**src/rtl/calc_seq.sv**
```systemverilog
// Sequencer for the UART calculator: collects operand/operand/operator bytes, runs the datapath, echoes bytes plus result.
// Transmit strobes wait for tx_busy low with at least one idle cycle between strobes; RX bytes arriving mid-operation are dropped.
module calc_seq #(
    parameter int DP_LAT = 1
) (
    input  logic       clk12m,
    input  logic       rst_n,
    input  logic [7:0] rx_data,
    input  logic       rx_data_rdy,
    output logic [7:0] tx_data,
    output logic       tx_data_rdy,
    input  logic       tx_busy,
    output logic [3:0] dp_a,
    output logic [3:0] dp_b,
    output logic       dp_sub,
    input  logic [4:0] dp_res,
    output logic [4:0] leds,
    output logic       err,
    output logic       drop
);

    localparam logic [3:0] LAT = 4'(DP_LAT);

    typedef enum logic [2:0] {
        IDLE, GET2, GETOP, EXEC, TX1, TX2, TX3, DONE
    } state_t;

    state_t     state;
    logic [7:0] op1_byte;
    logic [7:0] op2_byte;
    logic [3:0] cnt;
    logic       can_send;
    logic       busy_phase;

    function automatic logic [3:0] decode(input logic [7:0] b);
        if (b >= 8'h30 && b <= 8'h3F)
            return b[3:0];
        else if ((b >= 8'h61 && b <= 8'h66) || (b >= 8'h41 && b <= 8'h46))
            return b[3:0] + 4'd9;
        else if (b >= 8'h50 && b <= 8'h5F)
            return b[3:0];
        else
            return 4'd0;
    endfunction

    function automatic logic [7:0] encode(input logic [4:0] r);
        return r[4] ? {4'h5, r[3:0]} : {4'h3, r[3:0]};
    endfunction

    // tx_data_rdy high means a strobe is in flight this cycle, so the next one must wait a cycle.
    assign can_send   = !tx_busy && !tx_data_rdy;
    assign busy_phase = (state == EXEC) || (state == TX1) || (state == TX2) ||
                        (state == TX3)  || (state == DONE);

    always_ff @(posedge clk12m or negedge rst_n) begin
        if (!rst_n) begin
            state       <= IDLE;
            op1_byte    <= 8'h00;
            op2_byte    <= 8'h00;
            cnt         <= 4'd0;
            tx_data     <= 8'h00;
            tx_data_rdy <= 1'b0;
            dp_a        <= 4'd0;
            dp_b        <= 4'd0;
            dp_sub      <= 1'b0;
            leds        <= 5'd0;
            err         <= 1'b0;
            drop        <= 1'b0;
        end else begin
            tx_data_rdy <= 1'b0;
            if (rx_data_rdy && busy_phase)
                drop <= 1'b1;
            case (state)
                IDLE: if (rx_data_rdy) begin
                    op1_byte <= rx_data;
                    drop     <= 1'b0;
                    state    <= GET2;
                end
                GET2: if (rx_data_rdy) begin
                    op2_byte <= rx_data;
                    state    <= GETOP;
                end
                GETOP: if (rx_data_rdy) begin
                    if (rx_data == 8'h2B || rx_data == 8'h2D) begin
                        dp_sub <= (rx_data == 8'h2D);
                        dp_a   <= decode(op1_byte);
                        dp_b   <= decode(op2_byte);
                        err    <= 1'b0;
                        cnt    <= 4'd1;
                        state  <= EXEC;
                    end else begin
                        err   <= 1'b1;
                        state <= IDLE;
                    end
                end
                EXEC: begin
                    if (cnt == LAT) begin
                        leds  <= dp_res;
                        state <= TX1;
                    end else begin
                        cnt <= cnt + 4'd1;
                    end
                end
                TX1: if (can_send) begin
                    tx_data     <= op1_byte;
                    tx_data_rdy <= 1'b1;
                    state       <= TX2;
                end
                TX2: if (can_send) begin
                    tx_data     <= op2_byte;
                    tx_data_rdy <= 1'b1;
                    state       <= TX3;
                end
                TX3: if (can_send) begin
                    tx_data     <= encode(leds);
                    tx_data_rdy <= 1'b1;
                    state       <= DONE;
                end
                // One-cycle tail so IDLE is entered the cycle after the final strobe.
                DONE:    state <= IDLE;
                default: state <= IDLE;
            endcase
        end
    end

endmodule

```
**config.mk**
```make
export PLATFORM = asap7
export DESIGN_NAME = calc_seq
export DESIGN_NICKNAME = d
export VERILOG_FILES = /design/src/rtl/calc_seq.sv
export SDC_FILE = /design/constraint.sdc
export NUM_CORES = 1
export LEC_CHECK = 0
export BUFFER_PORTS_ARGS = -buffer_cell BUFx2_ASAP7_75t_R
export CAP_MARGIN = 15
export CELL_PAD_IN_SITES_DETAIL_PLACEMENT = 0
export CELL_PAD_IN_SITES_GLOBAL_PLACEMENT = 2
export CORE_MARGIN = 1
export CORE_UTILIZATION = 39
export CORNER = BC
export DETAILED_ROUTE_END_ITERATION = 16
export PLACE_DENSITY_LB_ADDON = 0.1
export SLEW_MARGIN = 20
export SYNTH_ARGS = -nofsm -noshare
export SYNTH_HDL_FRONTEND = slang
export SYNTH_SLANG_ARGS = --single-unit
```
**constraint.sdc**
```tcl
# times in ps, capacitances in fF
create_clock -name clk12m -period 220 [get_ports clk12m]
set_clock_uncertainty 10 [all_clocks]
set_input_delay 22 -clock clk12m [delete_from_list [all_inputs] [get_ports clk12m]]
set_output_delay 22 -clock clk12m [all_outputs]
set_load 1 [all_outputs]
```
==> flow_summary.yaml, run 1 <==
yosys:
  synth_cell_types: 32
  netlist_area_sq_um: 39.2
  ys.flop_type: "DFFASRHQNx1"
  yosysTopAreaCell: "DFFASRHQNx1"
  yosys.cell_count.top_type: "DFFASRHQNx1"
  yosysWarningCount: 1
  synth-seq-area-share_pct: 46.4
  synth_top_area_share_pct: 46.4
  syn_area_per_cell_sq_um: 0.140
  async_flop_share_pct: 100
  syn_inst: 281
  synthTopCellsByCount: "DFFASRHQNx1 (48), INVx1 (47), AO21x1 (23)"
  synthTopCellsByArea: "DFFASRHQNx1 (46%), INVx1 (5.2%), AO21x1 (5.1%), OR3x1 (4.7%), NOR2x1 (4.0%)"
  synth_seq_cells: 48
route:
  viasPerCell: 5.99
  ant_nets: 0
  via_count: 2852
  drc: 0
  wirelength_um: 799
  wl_per_cell_um: 1.68
  drt_iter0_drc: 40
  dr.pass1.iters: 4
sta:
  fin_crit_sh_pct: 94.0
  tns_ps: 0
  tightest_slew_ps: 180
  rsz0062_at_grt: "false"
  hold_violations: 0
  slew_headroom_pct: 43.8
  min_period_ps: 207
  setup-violations-final: 0
  slew_violations: 0
  fmax_ghz: 4.83
global_route:
  grt_max_degree: 49
  first_global_vias: 2618
  gr-total-overflow: 0
  gr-usage-all-layers_pct: 6.85
  grt_first_pass_wirelength_um: 1290
pwr:
  cellPowerDensity_nw_per_um2: 32100
  power_mw: 1.56
  ir_drop_mv: 9.00
  leakage_nw: 25.0
clock_network:
  clk_pin_slew_worst_paths_ps: 33
  cts_tree: "built"
  htreeDepth: 2
  cts_root_buf: "BUFx2"
  numCtsBuffers: 5
  ctsLongestPathBuffers: 2
  clk_latency_ps: 42
  clkSinkCount: 48
outcome:
  status: "completed"
critical_path:
  required_ps: 238
  worstPathMaxFanout: 9
  worstSetupEndpointType: "flip-flop"
  crit_slowest_cell: "DFFASRHQNx1"
  critPathArrivalTime_ps: 225
  critical_path.max_stage_delay_ps: 71
  critical_path_class: "flip-flop to flip-flop"
  path_cells: "NAND2x2, INVx2, AND3x1, OA211x2, AOI21x1"
  critPathLaunchType: "flip-flop"
  regToRegSetupSlack_ps: 13
final_layout:
  final_core_utilization_pct: 50.0
  drive_gt1_share_pct: 33.7
  area_growth_pct: 23.9
  num_antenna_cells: 0
  nFillCells: 572
  nNetsFinal: 420
die:
  ios: 42
  floorplan.initialDensity_pct: 40.4
  die_area_sq_um: 145
  core_sq_um: 97.1
  fp.dieW_um: 12.0
  num_rows: 36
  die_y_um: 12.0
run:
  drv_cap: 0
placement:
  numPortBuffers: 41
  gp_congestion: 0.540
  hpwl_um: 603
worst_hold_path:
  hold_path.class: "input pin to asynchronous set/reset pin"
## report_power, final
| group | leakage, nW | total, mW | internal [mW] | switching [mW] |
|---|---|---|---|---|
| clock network | 0.364 | 0.150 | 0.0393 | 0.111 |
| logic | 18.9 | 0.779 | 0.398 | 0.382 |
| registers | 5.77 | 0.628 | 0.488 | 0.140 |
| total | 25.0 | 1.56 | 0.925 | 0.633 |
## critical path, delay by kind of cell (launching register included)
kind | cells | cell delay (ps)
flops | 1 | 71
simple gates | 2 | 50
compound gates | 2 | 50
buf+inv | 1 | 10
## layout make-up
class	count	area, sq um	area share [%]
clock buffers	5	0.365	0.750
clock inverters	3	0.219	0.450
inverters	53	2.41	4.95
multi-input cells	167	17.2	35.3
flip-flops and latches	48	18.2	37.4
well taps	72	2.10	4.32
tie cells	48	2.10	4.32
repair buffers	80	6.04	12.4
## final timing paths
path,startpoint,endpoint,depth (start not counted)
min,rst_n,leds[3]$_DFFE_PN0P_,2
max reg2reg,state[2]$_DFFE_PN0P_,dp_b[1]$_DFFE_PN0P_,5
min reg2reg,dp_b[2]$_DFFE_PN0P_,dp_b[2]$_DFFE_PN0P_,1
min in group clk12m,rx_data[1],dp_sub$_DFFE_PN0P_,4
max in group asynchronous,rst_n,dp_b[1]$_DFFE_PN0P_,2
max,state[2]$_DFFE_PN0P_,dp_b[1]$_DFFE_PN0P_,5
## what timing repair did
action                                 CTS  global route
resized for setup                        0             0
endpoints found under the hold margin   31             0
hold buffers                            29             0
setup buffers                            0             0
## routing by layer
metal	GRT usage (%)	wire length, um
M7	0	0
M6	0	0
M5	1.66	23
M4	1.85	59
M3	13.3	382
M2	16.8	333
## through the flow
step | std cells | area, sq um | hold WS [ps] | worst slack (ps)
final | 476 | 48.6 | 0.312 | 13.1
after global routing | 476 | 48.6 | 0.606 | 5.80
after CTS | 476 | 48.6 | 0.969 | 14.0
after detailed placement | 439 | 45.9 | 28.4 | 19.7
after global placement | 439 | 45.9 | 28.1 | 22.9
after floorplan | 328 | 41.3 | -4.90 | 32.0
## sequential cells by signal, summed over array words and instances (netlist names), 3 cells and up
name	cells
state	3
op1_byte	8
dp_b	4
dp_a	4
tx_data	8
cnt	4
op2_byte	8
leds	5
## cell usage in the layout (no fill, tap or decap), drive strengths merged
master,netlist,final
BUF,12,85
INV,53,56
DFFASRHQN,48,48
TIEHI,1,48
AO21,24,24
OR3,21,21
NOR2,19,19
OA21,15,15
NAND2,14,14
AOI21,13,13
OA211,12,12
AND3,10,10
OR4,8,8
OAI21,7,7
OR2,4,4
OA22,4,4
OAI22,3,3
AO32,3,3
XNOR2,3,3
AO221,2,2
XOR2,1,1
NAND3,1,1
AND5,1,1
AND2,1,1
AND4,1,1
## kinds of logic after synthesis
family / synth area share [%]
AO/OA/AOI/OAI: 23.1
XOR/XNOR: 1.71
buffers and inverters: 9.67
flip-flops: 46.4
other: 0.112
AND/OR/NAND/NOR: 19.0
(Power assumes the default switching activity.)
==> run 2, diff against run 1 <==
- CORE_ASPECT_RATIO: not set -> 0.6
==> run 2 against run 1 <==
Net effect:
- worst hold slack improved by 3.3 ps
- sequential power about the same
- sequential share of layout area increased by 0.20 points
- fmax decreased by 1.8%
- first-iteration DRC count increased by 110%
==> flow_summary.yaml, run 2 (same netlist as run 1, synthesis figures left out) <==
final_layout:
  num_antenna_cells: 0
  nNetsFinal: 419
  drive_gt1_share_pct: 33.5
  final_cell_mix: "BUFx2 (72), DFFASRHQNx1 (48), TIEHIx1 (48), INVx1 (47), AO21x1 (23)"
  layout_commonest_cell: "BUFx2"
  area_growth_pct: 23.3
  nFillCells: 559
  reg_top3: "op1_byte (8), op2_byte (8), tx_data (8)"
route:
  ant_nets: 0
  viasPerCell: 6.43
  route.m4.wl_um: 77
  drc: 0
  dr.pass1.iters: 3
  wirelength_um: 850
  via_count: 2953
  drt_iter0_drc: 85
  m3_length_um: 349
  wl_per_cell_um: 1.85
  drt-m2-wl_um: 402
sta:
  tns_ps: 0
  tightest_slew_ps: 176
  setup-violations-final: 0
  fin_crit_sh_pct: 95.8
  slew_violations: 0
  holdWs_ps: 3.57
  rsz0062_at_grt: "false"
  min_period_ps: 211
  fmax_ghz: 4.75
  hold_violations: 0
  slew_headroom_pct: 45.0
clock_network:
  numCtsBuffers: 5
  cts_hold_buf: 29
  cts_root_buf: "BUFx4"
  clk_latency_ps: 45
  clk_pin_slew_worst_paths_ps: 21
  htreeDepth: 2
  ctsLongestPathBuffers: 2
  cts_resized: 0
  postCtsSetupBuffers: 0
  clkSinkCount: 48
  cts_tree: "built"
die:
  die_area_sq_um: 146
  ios: 42
  floorplan.initialDensity_pct: 40.2
  num_rows: 28
  core_sq_um: 97.6
  fp.dieW_um: 14.9
  die_y_um: 9.77
critical_path:
  worstPathMaxFanout: 9
  r2r-end: "dp_b[0]$_DFFE_PN0P_"
  critical_path_class: "flip-flop to flip-flop"
  critPathCapture: "dp_b[0]$_DFFE_PN0P_"
  startpoint: "state[1]$_DFFE_PN0P_"
  critPathArrivalTime_ps: 232
  reg2regPathDepth: 5
  worstSetupEndpointType: "flip-flop"
  required_ps: 241
  r2r_start: "state[1]$_DFFE_PN0P_"
  regToRegSetupSlack_ps: 9
  critPathLaunchType: "flip-flop"
placement:
  numPortBuffers: 41
  hpwl_um: 622
  gp_congestion: 0.537
pwr:
  p_int_mw: 0.971
  cellPowerDensity_nw_per_um2: 33100
  leakage_nw: 25.3
  p_sw_mw: 0.629
  p_clk_share_pct: 12.6
  seq_power_share_pct: 39.4
  ir_drop_mv: 6.10
  combPwrFrac_pct: 48.0
  sw_frac_of_total_pct: 39.3
outcome:
  status: "completed"
global_route:
  grt_first_pass_wirelength_um: 1360
  grt_max_degree: 49
  gr-total-overflow: 0
  gr-usage-all-layers_pct: 7.37
  first_global_vias: 2644
run:
  drv_cap: 0
worst_hold_path:
  hp-start: "rx_data[5]"
  hold_path.class: "input pin to flip-flop"
-- run 2: cell count changes in the layout (fill, tap and decap cells not counted), sizes merged --
cell	change
INV	-2
BUF	+1
-- run 2: worst max-delay path, cell delays in order, from the launching register on --
cell	delay, ps
DFFASRHQNx1	62
INVx2	22
AND5x1	24
AND3x1	30
OA211x2	40
AOI21x1	9
-- run 2: layout make-up --
cell class	instances	area [sq um]	area share, %
tap	56	1.63	3.38
tie	48	2.10	4.34
sequential	48	18.2	37.6
clock inverter	1	0.0729	0.151
inverter	53	2.41	4.98
clock buffer	7	0.816	1.69
timing repair buffer	79	5.93	12.3
multi-input combinational	167	17.2	35.5
-- run 2: power by group through the flow --
stage | logic [mW] | clock network [mW] | registers [mW]
final | 0.769 | 0.201 | 0.630
after global routing | 0.808 | 0.216 | 0.643
after CTS | 0.772 | 0.206 | 0.633
after detailed placement | 0.757 | 0 | 0.643
after global placement | 0.758 | 0 | 0.642
after floorplan | 0.656 | 0 | 0.616
-- run 2: per-stage QoR --
stage | instance area, sq um | std cells | utilization [%] | power [mW] | setup WS (ps)
after floorplan | 41.3 | 328 | - | 1.27 | 32.0
after global placement | 45.3 | 421 | 46.4 | 1.40 | 14.1
after detailed placement | 45.3 | 421 | 46.4 | 1.40 | 11.9
after CTS | 48.3 | 458 | 49.5 | 1.61 | 9.03
after global routing | 48.3 | 459 | 49.5 | 1.67 | 3.61
final | 48.3 | 459 | 49.5 | 1.60 | 9.26
-- run 2: layer usage --
metal / share of wire, % / GRT usage [%] / vias up
M6: 0 / 0 / 0
M1: - / - / 1132
M5: 2.4 / 1.88 / 0
M4: 9.1 / 2.83 / 28
M2: 47 / 20.0 / 1641
M7: 0 / 0 / -
M3: 41 / 11.8 / 152
-- run 2: how the worst min path moves through the flow --
| stage | slack (ps) | to | cells past startpoint |
|---|---|---|---|
| after floorplan | -5 | cnt[0]$_DFFE_PN0P_ | 0 |
| after CTS | 0.9 | op2_byte[1]$_DFFE_PN0P_ | 3 |
| final | 4 | op2_byte[5]$_DFFE_PN0P_ | 5 |
| after global routing | 2 | leds[4]$_DFFE_PN0P_ | 4 |
| after detailed placement | 28 | cnt[3]$_DFFE_PN0P_ | 1 |
| after global placement | 28 | cnt[3]$_DFFE_PN0P_ | 1 |
==> run 3, diff against run 2 <==
- ABC_AREA: not set -> 1
- CORE_UTILIZATION: 39 -> 38
==> run 3 against run 2 <==
Net effect:
- the flow now finishes with violations (negative hold slack)
- non-clock buffer count shrank 1
- first-iteration DRC count fell by 40%
- die area rose by 9.2%
- routed wire length up 2.4%
- clock-buffer cell count unchanged
==> flow_summary.yaml, run 3 <==
yosys:
  synth_compound_area_share_pct: 22.7
  synth_seq_cells: 48
  synth_cell_types: 30
  synth_comb_area_leader: "simple AND/OR/NAND/NOR gates"
  yosysWarningCount: 1
  synthTopCellsByArea: "DFFASRHQNx1 (43%), NOR2x1 (7.6%), NAND2x1 (7.4%), AO21x1 (7.2%), INVx1 (6.7%)"
  synthAdderAreaFrac_pct: 0
  synth_xor_xnor_area_share_pct: 0.756
  synth-simple-area-share_pct: 23.8
  ys.flop_type: "DFFASRHQNx1"
  synth-seq-area-share_pct: 42.9
  syn_inst: 322
  synth_top_area_share_pct: 42.9
  async_flop_share_pct: 100
  syn_area_per_cell_sq_um: 0.132
  yosysTopAreaCell: "DFFASRHQNx1"
  synthTopCellsByCount: "INVx1 (65), DFFASRHQNx1 (48), NOR2x1 (37)"
  yosys.cell_count.top_type: "INVx1"
  netlist_area_sq_um: 42.4
clock_network:
  cts_resized: 0
  cts_tree: "built"
  ctsLongestPathBuffers: 2
  clk_latency_ps: 44
  postCtsSetupBuffers: 0
  cts_root_buf: "BUFx4"
  htreeDepth: 2
  numCtsBuffers: 5
  clkSinkCount: 48
  clk_pin_slew_worst_paths_ps: 20
final_layout:
  nNetsFinal: 463
  final_area_sq_um: 52.0
  drive_gt1_share_pct: 26.2
  fin_cells: 506
  final_core_utilization_pct: 47.2
  reg_top3: "op1_byte (8), op2_byte (8), tx_data (8)"
  area_growth_pct: 22.5
  nFillCells: 613
  layout_commonest_cell: "BUFx2"
  num_antenna_cells: 0
  final_cell_mix: "BUFx2 (70), INVx1 (65), DFFASRHQNx1 (48), TIEHIx1 (48), NOR2x1 (37)"
critical_path:
  required_ps: 240
  reg2regPathDepth: 6
  critPathArrivalTime_ps: 227
  critPathLaunchType: "flip-flop"
  worstSetupEndpointType: "flip-flop"
  startpoint: "state[1]$_DFFE_PN0P_"
  r2r-end: "tx_data[3]$_DFFE_PN0P_"
  worstPathMaxFanout: 8
  regToRegSetupSlack_ps: 13
  critical_path_class: "flip-flop to flip-flop"
  r2r_start: "state[1]$_DFFE_PN0P_"
outcome:
  status: "finished with violations"
  violations: "negative hold slack"
die:
  ios: 42
  die_area_sq_um: 159
  fp.dieW_um: 15.6
  core_sq_um: 110
  die_y_um: 10.2
  num_rows: 30
  floorplan.initialDensity_pct: 38.5
pwr:
  power_mw: 1.80
  leakage_nw: 25.5
  ir_drop_mv: 6.43
  cellPowerDensity_nw_per_um2: 34500
placement:
  numPortBuffers: 41
  place_ws_ps: 17.6
  gp_congestion: 0.578
  hpwl_um: 677
  post_dp_cell_area_sq_um: 49.1
  dp_cells: 471
route:
  wl_per_cell_um: 1.72
  wirelength_um: 870
  m3_length_um: 339
  dr.pass1.iters: 2
  drc: 0
  route.m4.wl_um: 72
  drt_iter0_drc: 51
  via_count: 3044
  drt-m2-wl_um: 437
  viasPerCell: 6.02
  ant_nets: 0
global_route:
  grt_first_pass_wirelength_um: 1390
  gr-usage-all-layers_pct: 7.00
  grt_max_degree: 49
  first_global_vias: 2732
  gr-total-overflow: 0
sta:
  rsz0062_at_grt: "false"
  slew_headroom_pct: 49.9
  min_period_ps: 207
  fin_crit_sh_pct: 93.9
  fmax_ghz: 4.84
  tightest_slew_ps: 160
  setup_slack_ps: 13.5
  holdWs_ps: -3.22
  tns_ps: 0
  hold_violations: 12
  slew_violations: 0
  setup-violations-final: 0
run:
  drv_cap: 0
worst_hold_path:
  hold_path.class: "input pin to asynchronous set/reset pin"
[run 3: cell types whose count changed after synthesis, sizes merged, moves of 4 or more]
cell / previous run / this run
AND2: 1 / 9
AOI22: 0 / 8
NAND2: 14 / 41
INV: 53 / 69
OR3: 21 / 0
OA211: 12 / 0
OA21: 15 / 4
OAI21: 7 / 21
NOR2: 19 / 40
AO21: 24 / 36
BUF: 12 / 8
OR4: 8 / 0
[run 3: repair_timing]
item,4_1_cts,5_1_grt
endpoints found under the setup margin,0,0
hold buffers,27,1
hold endpoints to repair,22,1
[run 3: worst max-delay path by stage]
stage	to	slack [ps]	cells past startpoint
6_report	tx_data[3]$_DFFE_PN0P_	13	6
5_1_grt	tx_data[6]$_DFFE_PN0P_	6	6
4_1_cts	tx_data[6]$_DFFE_PN0P_	15	6
3_5_place_dp	tx_data[6]$_DFFE_PN0P_	18	6
3_3_place_gp	tx_data[3]$_DFFE_PN0P_	20	6
2_1_floorplan	dp_sub$_DFFE_PN0P_	28	6
[run 3: layer usage]
metal / vias to the layer above / share of wire, % / GRT usage (%)
M2: 1661 / 50 / 19.8
M3: 148 / 39 / 10.8
M6: 0 / 0 / 0
M1: 1207 / - / -
M5: 0 / 2.3 / 1.60
M7: - / 0 / 0
M4: 28 / 8.3 / 2.30
[run 3: layout make-up]
cell class                 instances  area (sq um)  area share (%)
tap                               60          1.75            3.36
tie                               48          2.10            4.04
inverter                          69          3.13            6.03
clock buffer                       7         0.816            1.57
multi-input combinational        196          20.1            38.6
sequential                        48          18.2            35.0
timing repair buffer              78          5.93            11.4
[run 3: cells by family after synthesis]
logic type,count (synthesis)
AO/OA/AOI/OAI,87
XOR/XNOR,2
AND/OR/NAND/NOR,107
other,1
buffers and inverters,77
flip-flops,48
[run 3: worst max-delay path: stages, from the launching register on]
cell         delay, ps
DFFASRHQNx1         65
NOR2x2              22
NOR2x1              20
NAND2x1             20
BUFx3               25
AND2x2              20
AOI21x1              8
[run 3: power breakdown]
part | total (mW) | leakage, nW | switching, mW | internal (mW)
sequential | 0.647 | 5.41 | 0.155 | 0.493
combinational | 0.955 | 19.4 | 0.538 | 0.417
clock | 0.194 | 0.652 | 0.103 | 0.0913
